`config.mk`:
```
export PLATFORM = ihp-sg13g2
export DESIGN_NAME = if_stage_flat
export DESIGN_NICKNAME = d
export VERILOG_FILES = /design/src/rtl/if_stage_if.sv /design/src/rtl/if_stage.sv /design/src/flat_wrapper.sv
export SDC_FILE = /design/constraint.sdc
export NUM_CORES = 1
export LEC_CHECK = 0
export BUFFER_PORTS_ARGS = -buffer_cell sg13g2_buf_2
export CAP_MARGIN = 15
export CORE_MARGIN = 17
export CORE_UTILIZATION = 39
export CTS_CLUSTER_DIAMETER = 40
export CTS_CLUSTER_SIZE = 5
export DETAILED_ROUTE_END_ITERATION = 16
export GPL_ROUTABILITY_DRIVEN = 0
export GPL_TIMING_DRIVEN = 1
export PLACE_DENSITY_LB_ADDON = 0.05
export SYNTH_ARGS = -nofsm -noshare
export SYNTH_HDL_FRONTEND = slang
export SYNTH_SLANG_ARGS = --single-unit
```
`constraint.sdc`:
```
create_clock -name clk -period 1.8 [get_ports clk]
set_input_delay 0.18 -clock clk [delete_from_list [all_inputs] [get_ports clk]]
set_output_delay 0.18 -clock clk [all_outputs]
set_load 0.01 [all_outputs]
```
`src/rtl/if_stage_if.sv`:
```
// Instruction-memory request/response bus between the fetch stage (master)
// and instruction memory (slave): one request outstanding at a time.
interface if_stage_if;
  logic        imem_req;
  logic [31:0] imem_addr;
  logic        imem_ready;
  logic        imem_rvalid;
  logic [31:0] imem_rdata;

  modport master (
    output imem_req, imem_addr,
    input  imem_ready, imem_rvalid, imem_rdata
  );

  modport slave (
    input  imem_req, imem_addr,
    output imem_ready, imem_rvalid, imem_rdata
  );
endinterface

```
`src/rtl/if_stage.sv`:
```
// Instruction fetch stage with IF/ID register, single-outstanding imem handshake,
// flush/redirect and stall handling. Optional counters via IF_STAGE_PERF_CNT_EN.
module if_stage #(
  parameter logic [31:0] RESET_PC = 32'h0000_0000,
  parameter logic [31:0] NOP_INST = 32'h0000_0013
) (
  input  logic        clk,
  input  logic        rst,
  if_stage_if.master  imem,
  input  logic        stall,
  input  logic        IF_flush,
  input  logic [31:0] branch_target,
  output logic [31:0] IF_ID_inst,
  output logic [31:0] IF_ID_pc,
  output logic        IF_ID_valid
`ifdef IF_STAGE_PERF_CNT_EN
  ,
  output logic [31:0] perf_fetch_cnt,
  output logic [31:0] perf_flush_cnt
`endif
);

  typedef enum logic [1:0] {S_FETCH, S_WAIT, S_HOLD, S_KILL} state_t;

  state_t      state;
  logic [31:0] pc;
  logic [31:0] hold_inst;
  logic        load_en;
  logic [31:0] load_data;
  logic        unused_bt;

  function automatic logic [31:0] align_pc(input logic [29:0] word_addr);
    return {word_addr, 2'b00};
  endfunction

  assign unused_bt = ^branch_target[1:0];

  assign imem.imem_req  = (state == S_FETCH) && !rst;
  assign imem.imem_addr = pc;

  // IF/ID loads either straight from the response or from the hold buffer once stall clears
  assign load_en   = !IF_flush && !stall &&
                     ((state == S_WAIT && imem.imem_rvalid) || state == S_HOLD);
  assign load_data = (state == S_HOLD) ? hold_inst : imem.imem_rdata;

  always_ff @(posedge clk) begin
    if (rst) begin
      state       <= S_FETCH;
      pc          <= RESET_PC;
      IF_ID_inst  <= NOP_INST;
      IF_ID_pc    <= 32'h0;
      IF_ID_valid <= 1'b0;
    end else if (IF_flush) begin
      IF_ID_inst  <= NOP_INST;
      IF_ID_pc    <= 32'h0;
      IF_ID_valid <= 1'b0;
      pc          <= align_pc(branch_target[31:2]);
      case (state)
        S_FETCH: if (imem.imem_ready) state <= S_KILL;
        S_WAIT:  state <= imem.imem_rvalid ? S_FETCH : S_KILL;
        S_HOLD:  state <= S_FETCH;
        S_KILL:  if (imem.imem_rvalid) state <= S_FETCH;
        default: state <= S_FETCH;
      endcase
    end else begin
      if (load_en) begin
        IF_ID_inst  <= load_data;
        IF_ID_pc    <= pc;
        IF_ID_valid <= 1'b1;
        pc          <= pc + 32'd4;
      end
      case (state)
        S_FETCH: if (imem.imem_ready) state <= S_WAIT;
        S_WAIT: begin
          if (imem.imem_rvalid) begin
            if (stall) begin
              hold_inst <= imem.imem_rdata;
              state     <= S_HOLD;
            end else begin
              state <= S_FETCH;
            end
          end
        end
        S_HOLD:  if (!stall) state <= S_FETCH;
        S_KILL:  if (imem.imem_rvalid) state <= S_FETCH;
        default: state <= S_FETCH;
      endcase
    end
  end

`ifdef IF_STAGE_PERF_CNT_EN
  always_ff @(posedge clk) begin
    if (rst) begin
      perf_fetch_cnt <= 32'h0;
      perf_flush_cnt <= 32'h0;
    end else begin
      if (load_en)  perf_fetch_cnt <= perf_fetch_cnt + 32'd1;
      if (IF_flush) perf_flush_cnt <= perf_flush_cnt + 32'd1;
    end
  end
`endif

endmodule

```
`src/flat_wrapper.sv`:
```
// flat-port wrapper written by rule: the top's interface ports become plain ports
module if_stage_flat 
#(
  parameter logic [31:0] RESET_PC = 32'h0000_0000,
  parameter logic [31:0] NOP_INST = 32'h0000_0013
)
  (clk, rst, stall, IF_flush, branch_target, IF_ID_inst, IF_ID_pc, IF_ID_valid, imem_imem_req, imem_imem_addr, imem_imem_ready, imem_imem_rvalid, imem_imem_rdata);
  if_stage_if imem_i ();
  input  logic clk;
  input  logic rst;
  input  logic stall;
  input  logic IF_flush;
  input  logic [31:0] branch_target;
  output logic [31:0] IF_ID_inst;
  output logic [31:0] IF_ID_pc;
  output logic IF_ID_valid;
  output wire logic [$bits(imem_i.imem_req)-1:0] imem_imem_req;
  output wire logic [$bits(imem_i.imem_addr)-1:0] imem_imem_addr;
  input wire logic [$bits(imem_i.imem_ready)-1:0] imem_imem_ready;
  input wire logic [$bits(imem_i.imem_rvalid)-1:0] imem_imem_rvalid;
  input wire logic [$bits(imem_i.imem_rdata)-1:0] imem_imem_rdata;
  assign imem_imem_req = imem_i.imem_req;
  assign imem_imem_addr = imem_i.imem_addr;
  assign imem_i.imem_ready = imem_imem_ready;
  assign imem_i.imem_rvalid = imem_imem_rvalid;
  assign imem_i.imem_rdata = imem_imem_rdata;
  if_stage #(.RESET_PC(RESET_PC), .NOP_INST(NOP_INST)) u_core (.clk(clk), .rst(rst), .imem(imem_i), .stall(stall), .IF_flush(IF_flush), .branch_target(branch_target), .IF_ID_inst(IF_ID_inst), .IF_ID_pc(IF_ID_pc), .IF_ID_valid(IF_ID_valid));
endmodule
```
==> flow_metrics.env, run 1 <==
export IMPL_die_area_um2=42900
export IMPL_max_freq_mhz=656
export IMPL_synth_cells_most_frequent="dfrbpq_1, nand2_1, nor2_1, mux2_1, a21oi_1"
export IMPL_worstPathMaxFanout=7
export IMPL_synth_cell_types=36
export IMPL_ir_drop_mv=5.69
export IMPL_failed_checks="fanout limit"
export IMPL_antenna_found_initial=0
export IMPL_diodes=0
export IMPL_core_um2=29400
export IMPL_first_pass_iters=4
export IMPL_seq_power_share_pct=49.8
export IMPL_syn_area_um2=11700
export IMPL_crit_required_ps=2050
export IMPL_rows=45
export IMPL_grt_usage_pct=7.96
export IMPL_clk_latency_ps=370
export IMPL_hold_viol=0
export IMPL_drv_cap=0
export IMPL_synthTopCellsByArea="dfrbpq_1, mux2_1, nand2_1"
export IMPL_grt_pass1_vias=5806
export IMPL_highest_layer="Metal4"
export IMPL_crit_arrival_ps=1770
export IMPL_slew_violations=0
export IMPL_fin_ws_ps=275
export IMPL_yosysMostFrequentCell="dfrbpq_1"
export IMPL_p_per_area_nw_per_um2=528
export IMPL_drv_fanout=1
export IMPL_hold_path_class="primary input to flop"
export IMPL_initial_core_util_pct=39.8
export IMPL_dp_cells=930
export IMPL_die_h_um=207
export IMPL_grt_max_degree=17
export IMPL_status="finished with violations"
export IMPL_fin_util_pct=54.1
export IMPL_place_area_um2=13900
export IMPL_fin_skew_ps=4.55
export IMPL_instances_no_fill=1013
export IMPL_drive_gt1_share_pct=24.0
export IMPL_switching_share_pct=16.6
export IMPL_via_per_inst=5.28
export IMPL_overflow=0
export IMPL_cts_resized=0
export IMPL_postCtsSetupBuffers=0
export IMPL_synth_avg_cell_area_um2=18.6
export IMPL_critPathCaptureType="flop"
export IMPL_numCtsBuffers=49
export IMPL_cts_tree="done"
export IMPL_wl_metal3_mm=11.0
export IMPL_wl_metal4_um=344
export IMPL_ys_ff_latch=127
export IMPL_internal_power_mw=7.00
export IMPL_die_width_um=207
export IMPL_p_clk_share_pct=43.8
export IMPL_fin_nets=1084
export IMPL_wl_metal2_mm=14.1
export IMPL_relSlewSlack_pct=87.4
export IMPL_grt_pass1_wl_mm=38.9
export IMPL_synth_top_area_share_pct=53.2
export IMPL_drc=0
export IMPL_fin_setup_tns_ps=0
export IMPL_port_buffers=161
export IMPL_htree_levels=5
export IMPL_leakage_nw=950
export IMPL_ys_seq_area_share_pct=53.2
export IMPL_n_tap_cell=0
export IMPL_routed_wl_mm=25.5
export IMPL_fin_crit_sh_pct=84.7
export IMPL_path_clk_slew_ps=20
export IMPL_pwr_share_comb_pct=6.4
export IMPL_syn_inst=629
export IMPL_vias=5351
export IMPL_final_setup_viol_count=0
export IMPL_drtIter0Drc=203
export IMPL_drtAntennaViolNets=0
export IMPL_io_pins=168
export IMPL_synthFlopType="dfrbpq_1"
export IMPL_synth_area_leader_cell="dfrbpq_1"
export IMPL_yosys_warnings=1
export IMPL_tightest_slew_ps=315
export IMPL_post_place_ws_ps=262
export IMPL_post_drt_wl_per_cell_um=25.2
export IMPL_syn_to_final_growth_pct=35.9
export IMPL_rsz0062_at_grt="no"
export IMPL_startpoint_type="flop"
export IMPL_switching_power_mw=1.39
export IMPL_cts_root_buf="buf_8"
export IMPL_final_design_area_no_fill_um2=15900
export IMPL_cts_sinks=127
export IMPL_clk_path_buf_depth=3
export IMPL_fin_crit_ps=1520
export IMPL_dp_hpwl_mm=19.9
export IMPL_worstSetupPathType="flop to flop"
cell usage in the layout (no fill, tap or decap), types with 4 or more instances in the layout:
cell type	count
tielo	4
and4_1	6
dlygate4sd3_1	33
nor4_1	8
buf_8	35
xnor2_1	16
buf_1	56
nor3_2	5
mux2_1	64
nor3_1	43
o21ai_1	24
inv_1	12
nand4_1	4
tiehi	127
nor2_1	66
nand3_1	19
buf_16	16
nand2_1	81
a21oi_1	61
nor4_2	7
and2_1	5
dfrbpq_1	127
xor2_1	4
buf_2	167
state kept, by name, indices dropped and copies added, names as in the netlist:
signal	cells
u_core.IF_ID_inst	32
u_core.IF_ID_pc	30
u_core.IF_ID_valid	1
u_core.hold_inst	32
u_core.imem.imem_addr	30
u_core.state	2
cell type report:
class                   count  area (µm²)
flip-flops and latches    127        6220
fillers                  1633       13500
clock inverters             1        5.44
tie cells                 131         951
clock buffers              49        1500
multi-input cells         433        4610
repair buffers            260        2540
inverters                  12        67.1
routing by layer:
metal	global-route usage (%)	vias to the layer above
Metal1	-	2900
Metal2	20.1	2403
Metal3	12.5	48
Metal4	0.0721	0
Metal5	0	-
worst paths after layout:
path	to	slack, ps	from	cells past startpoint
min reg2reg	u_core.IF_ID_valid	290	u_core.IF_ID_valid	2
max reg2reg	u_core.imem.imem_addr[27]	280	u_core.imem.imem_addr[16]	6
max	u_core.imem.imem_addr[27]	280	u_core.imem.imem_addr[16]	6
min	u_core.hold_inst[1]	20	imem_imem_rdata[1]	2
worst max-delay path, cell delays in order (launching register included):
cell,delay [ps]
dfrbpq_1,250
and4_1,270
nand4_1,220
nor3_2,220
buf_1,200
and4_1,200
nor3_2,40
stage by stage:
stage	total power [mW]	hold slack, ps
after floorplan	4.53	285
after global placement	4.69	285
after detailed placement	4.70	287
after CTS	8.45	0.0236
after global routing	8.67	1.01
final	8.39	22.9
logic make-up after synthesis:
family	count (synthesis)	share of synthesized area [%]
buf+inv	67	7.24
simple gates	257	19.6
flops	127	53.2
compound gates	91	7.31
other cells	2	0.124
mux	65	10.1
xor+xnor	20	2.48
repair_timing:
action                                 in CTS  in global routing
hold buffers                               22                 11
endpoints found under the hold margin      22                 11
setup endpoints to repair                   0                  0
power by group through the flow:
stage / sequential [mW] / combinational, mW / clock [mW]
2_1_floorplan: 4.19 / 0.342 / 0
3_3_place_gp: 4.20 / 0.485 / 0
4_1_cts: 4.18 / 0.524 / 3.74
6_report: 4.18 / 0.536 / 3.68
3_5_place_dp: 4.21 / 0.490 / 0
5_1_grt: 4.20 / 0.596 / 3.87
(Power assumes the default switching activity.)
==> inputs of run 2 (changes only) <==
==> constraint.sdc (replaced) <==
create_clock -name clk -period 1.45 [get_ports clk]
set_input_delay 0.145 -clock clk [delete_from_list [all_inputs] [get_ports clk]]
set_output_delay 0.145 -clock clk [all_outputs]
set_load 0.01 [all_outputs]
==> run 2 against run 1 <==
  * The flow still finishes with violations (fanout limit)
  * Worst setup slack lost 200 ps
  * Sequential share of layout area decreased by 1.6 points
  * Combinational power is 41% higher
  * Clock skew shrank 2.3 ps
  * Sequential power increased by 24%
  * Via count is 3.7% higher
  * Highest routed layer unchanged
==> flow_metrics.env, run 2 (same netlist as run 1, synthesis figures left out) <==
export IMPL_crit_required_ps=1670
export IMPL_via_per_inst=5.20
export IMPL_grt_pass1_wl_mm=40.8
export IMPL_core_um2=29400
export IMPL_fin_skew_ps=2.21
export IMPL_routed_wl_mm=26.7
export IMPL_critPathCaptureType="flop"
export IMPL_post_place_ws_ps=59.9
export IMPL_antenna_found_initial=0
export IMPL_fin_crit_sh_pct=94.5
export IMPL_finalHoldWorstSlack_ps=20.9
export IMPL_startpoint_type="flop"
export IMPL_drv_fanout=1
export IMPL_wl_metal2_mm=14.8
export IMPL_relSlewSlack_pct=89.6
export IMPL_crit_arrival_ps=1590
export IMPL_clk_path_buf_depth=3
export IMPL_final_cell_mix="buf_2, dfrbpq_1, tiehi, nand2_1, buf_1"
export IMPL_drive_gt1_share_pct=23.2
export IMPL_die_h_um=207
export IMPL_htree_levels=5
export IMPL_clk_latency_ps=370
export IMPL_overflow=0
export IMPL_worstSetupPathType="flop to flop"
export IMPL_rows=45
export IMPL_ir_drop_mv=12.6
export IMPL_path_clk_slew_ps=20
export IMPL_cts_sinks=127
export IMPL_dp_hpwl_mm=20.2
export IMPL_hold_path_class="primary input to flop"
export IMPL_fin_setup_tns_ps=0
export IMPL_die_area_um2=42900
export IMPL_post_drt_wl_per_cell_um=25.0
export IMPL_port_buffers=161
export IMPL_wl_metal4_um=403
export IMPL_n_fill_cell=1626
export IMPL_die_width_um=207
export IMPL_vias=5549
export IMPL_cts_root_buf="buf_8"
export IMPL_fin_nets=1138
export IMPL_n_tap_cell=0
export IMPL_leakage_nw=912
export IMPL_drv_cap=0
export IMPL_grt_pass1_vias=5997
export IMPL_wl_metal3_mm=11.5
export IMPL_drtAntennaViolNets=0
export IMPL_grt_max_degree=17
export IMPL_failed_checks="fanout limit"
export IMPL_numCtsBuffers=49
export IMPL_syn_to_final_growth_pct=41.7
export IMPL_rsz0062_at_grt="no"
export IMPL_tightest_slew_ps=261
export IMPL_first_pass_iters=4
export IMPL_layout_commonest_cell="buf_2"
export IMPL_reg_top3="u_core.IF_ID_inst x32, u_core.hold_inst x32"
export IMPL_io_pins=168
export IMPL_worstPathMaxFanout=5
export IMPL_drtIter0Drc=247
export IMPL_p_per_area_nw_per_um2=633
export IMPL_max_freq_mhz=730
export IMPL_grt_usage_pct=8.31
export IMPL_p_total_mw=10.5
export IMPL_cts_tree="done"
export IMPL_drc=0
export IMPL_fin_ws_ps=79.5
export IMPL_diodes=0
export IMPL_status="finished with violations"
export IMPL_final_setup_viol_count=0
export IMPL_initial_core_util_pct=39.8
export IMPL_hold_viol=0
export IMPL_slew_violations=0
export IMPL_fin_crit_ps=1370
[run 2: changes by cell type in the layout (fill, tap and decap cells not counted)]
| cell | previous run | this run |
|---|---|---|
| buf_2 | 167 | 172 |
| dlygate4sd3_1 | 33 | 63 |
| buf_1 | 56 | 75 |
[run 2: power by group]
| part | switching [mW] | internal (mW) |
|---|---|---|
| Clock | 1.30 | 3.27 |
| Sequential | 0.105 | 5.07 |
| Combinational | 0.343 | 0.412 |
| Total | 1.74 | 8.75 |
[run 2: worst paths after layout]
check / from / end / slack (ps) / cells after the start
worst max-delay path: u_core.imem.imem_addr[5] / u_core.imem.imem_addr[28] / 80 / 7
worst min-delay path: branch_target[31] / u_core.imem.imem_addr[31] / 20 / 3
worst max register to register: u_core.imem.imem_addr[5] / u_core.imem.imem_addr[28] / 80 / 7
worst min register to register: u_core.IF_ID_pc[27] / u_core.IF_ID_pc[27] / 290 / 2
[run 2: final cells by class]
| cell class | instances | area [µm²] | area share, % |
|---|---|---|---|
| tie | 131 | 951 | 5.74 |
| inverter | 12 | 67.1 | 0.405 |
| sequential | 127 | 6220 | 37.5 |
| clock buffer | 49 | 1500 | 9.08 |
| multi-input combinational | 433 | 4610 | 27.8 |
| clock inverter | 1 | 5.44 | 0.0328 |
| timing repair buffer | 314 | 3210 | 19.4 |
[run 2: critical path: stages, from the launching register on]
cell and delay, ps:
dfrbpq_1 220, and4_1 270, nand4_1 130, buf_2 110, nor3_2 100, buf_1 160, a21oi_2 90, nor4_2 140
[run 2: metrics by stage]
stage,util (%),std cells,cell area [µm²]
6_report,56.4,1067,16600
5_1_grt,56.4,1067,16600
4_1_cts,56.2,1063,16500
3_5_place_dp,47.6,950,14000
3_3_place_gp,47.6,949,14000
2_1_floorplan,-,758,12600
[run 2: per-layer routing]
metal | track usage [%] | share of wire [%]
Metal5 | 0 | 0
Metal2 | 21.1 | 55
Metal4 | 0.0103 | 1.5
Metal3 | 13.0 | 43
[run 2: repair_timing]
item                                    CTS  global route
setup buffers                             0             4
gates resized for setup                   0             4
endpoints found under the setup margin    0            26
endpoints found under the hold margin    62             0
hold buffers                             63             0
==> inputs of run 3 (changes only) <==
--- a/config.mk
+++ b/config.mk
@@ -14,7 +14,6 @@
 export DETAILED_ROUTE_END_ITERATION = 16
 export GPL_ROUTABILITY_DRIVEN = 0
 export GPL_TIMING_DRIVEN = 1
-export PLACE_DENSITY_LB_ADDON = 0.05
 export SYNTH_ARGS = -nofsm -noshare
 export SYNTH_HDL_FRONTEND = slang
 export SYNTH_SLANG_ARGS = --single-unit
==> run 3 against run 2 <==
  * Flip-flop and latch count stayed put
  * Utilization is 0.23 points higher
  * Largest power group unchanged
  * Highest routed layer is now Metal5
  * Sequential power hardly changed
  * Largest cell class unchanged
  * The flow still finishes with violations (fanout limit)
  * Fmax is 0.44% higher
  * Via count is 1.5% higher
  * Worst setup slack better by 6.0 ps
==> flow_metrics.env, run 3 (same netlist as run 1, synthesis figures left out) <==
export IMPL_grt_pass1_wl_mm=40.3
export IMPL_vias=5633
export IMPL_drive_gt1_share_pct=23.7
export IMPL_r2r_slack_ps=90
export IMPL_drc=0
export IMPL_hold_path_class="primary input to flop"
export IMPL_cts_sinks=127
export IMPL_startpoint="u_core.state[0]"
export IMPL_drtIter0Drc=201
export IMPL_final_cell_mix="buf_2, dfrbpq_1, tiehi, nand2_1, buf_1"
export IMPL_path_clk_slew_ps=20
export IMPL_status="finished with violations"
export IMPL_drv_fanout=1
export IMPL_htree_levels=5
export IMPL_drv_cap=0
export IMPL_core_um2=29400
export IMPL_antenna_found_initial=0
export IMPL_final_setup_viol_count=0
export IMPL_first_pass_iters=4
export IMPL_routed_wl_mm=26.1
export IMPL_crit_arrival_ps=1610
export IMPL_startpoint_type="flop"
export IMPL_drtAntennaViolNets=0
export IMPL_dp_cells=949
export IMPL_dp_hpwl_mm=19.8
export IMPL_n_tap_cell=0
export IMPL_clk_path_buf_depth=3
export IMPL_tightest_slew_ps=239
export IMPL_clk_latency_ps=380
export IMPL_critPathCaptureType="flop"
export IMPL_reg_top3="u_core.IF_ID_inst x32, u_core.hold_inst x32"
export IMPL_relSlewSlack_pct=90.5
export IMPL_hold_viol=0
export IMPL_worstReg2RegEnd="u_core.state[0]"
export IMPL_slew_violations=0
export IMPL_cts_root_buf="buf_8"
export IMPL_max_freq_mhz=733
export IMPL_grt_pass1_vias=6037
export IMPL_numCtsBuffers=49
export IMPL_via_per_inst=5.27
export IMPL_n_fill_cell=1575
export IMPL_cts_tree="done"
export IMPL_initial_core_util_pct=39.8
export IMPL_finalHoldWorstSlack_ps=22.5
export IMPL_reg2reg_depth=5
export IMPL_rows=45
export IMPL_fin_crit_sh_pct=94.1
export IMPL_io_pins=168
export IMPL_fin_nets=1140
export IMPL_endpoint="u_core.state[0]"
export IMPL_worstPathMaxFanout=8
export IMPL_p_per_area_nw_per_um2=633
export IMPL_ir_drop_mv=5.53
export IMPL_failed_checks="fanout limit"
export IMPL_overflow=0
export IMPL_syn_to_final_growth_pct=42.3
export IMPL_worstSetupPathType="flop to flop"
export IMPL_fin_skew_ps=18.2
export IMPL_die_width_um=207
export IMPL_leakage_nw=919
export IMPL_instances_no_fill=1069
export IMPL_die_h_um=207
export IMPL_diodes=0
export IMPL_post_drt_wl_per_cell_um=24.5
export IMPL_fin_crit_ps=1360
export IMPL_p_total_mw=10.5
export IMPL_crit_required_ps=1690
export IMPL_port_buffers=161
export IMPL_die_area_um2=42900
export IMPL_layout_commonest_cell="buf_2"
export IMPL_grt_max_degree=17
export IMPL_worstReg2RegStart="u_core.state[0]"
export IMPL_grt_usage_pct=8.20
[run 3: cell types whose count changed in the layout (fill, tap and decap cells not counted), sizes merged]
cell         before  now
dlygate4sd3      63   65
[run 3: layout make-up]
type | instances | area (µm²) | share of cell area, %
Clock buffer | 49 | 1500 | 9.04
Clock inverter | 1 | 5.44 | 0.0327
Inverter | 12 | 67.1 | 0.403
Multi-Input combinational cell | 433 | 4620 | 27.8
Sequential cell | 127 | 6220 | 37.4
Tie cell | 131 | 951 | 5.71
Timing Repair Buffer | 316 | 3270 | 19.6
[run 3: repair_timing]
item / in CTS / in global routing
endpoints found under the hold margin: 62 / 1
setup endpoints to repair: 0 / 41
setup buffers: 0 / 5
hold buffers: 64 / 1
gates resized for setup: 0 / 5
[run 3: worst min-delay path by stage]
stage	startpoint	end	slack, ps	cells after the start
global route	branch_target[31]	u_core.imem.imem_addr[31]	30	3
CTS	branch_target[31]	u_core.imem.imem_addr[31]	8	3
finish	branch_target[31]	u_core.imem.imem_addr[31]	20	3
floorplan	branch_target[2]	u_core.imem.imem_addr[2]	250	2
global placement	u_core.IF_ID_valid	u_core.IF_ID_valid	280	2
detailed placement	u_core.IF_ID_pc[14]	u_core.IF_ID_pc[14]	290	2
[run 3: where the power goes]
part           total (mW)  internal [mW]  switching [mW]
Sequential           5.17           5.07           0.102
Combinational       0.757          0.415           0.341
Clock                4.60           3.27            1.33
Total                10.5           8.75            1.77
[run 3: critical path, cell delays in order, from the launching register on]
cell and delay [ps]:
dfrbpq_1 240, nor2b_2 160, a21oi_1 40, dlygate4sd3_1 380, nor2_1 50, dlygate4sd3_1 370
[run 3: metrics by stage]
stage	TNS, ps	setup slack, ps	area [µm²]	utilization, %
CTS	0	12.6	16500	56.3
global route	-29.8	-29.8	16600	56.6
global placement	0	75.6	14000	47.6
detailed placement	0	30.7	14000	47.6
floorplan	0	165	12600	-
finish	0	85.6	16600	56.6
[run 3: layer usage]
| layer | share of wire (%) | GRT usage, % | routed length [µm] |
|---|---|---|---|
| Metal2 | 55 | 20.7 | 14400 |
| Metal3 | 43 | 12.9 | 11200 |
| Metal4 | 2.2 | 0.0515 | 582 |
| Metal5 | 0.027 | 0 | 7 |
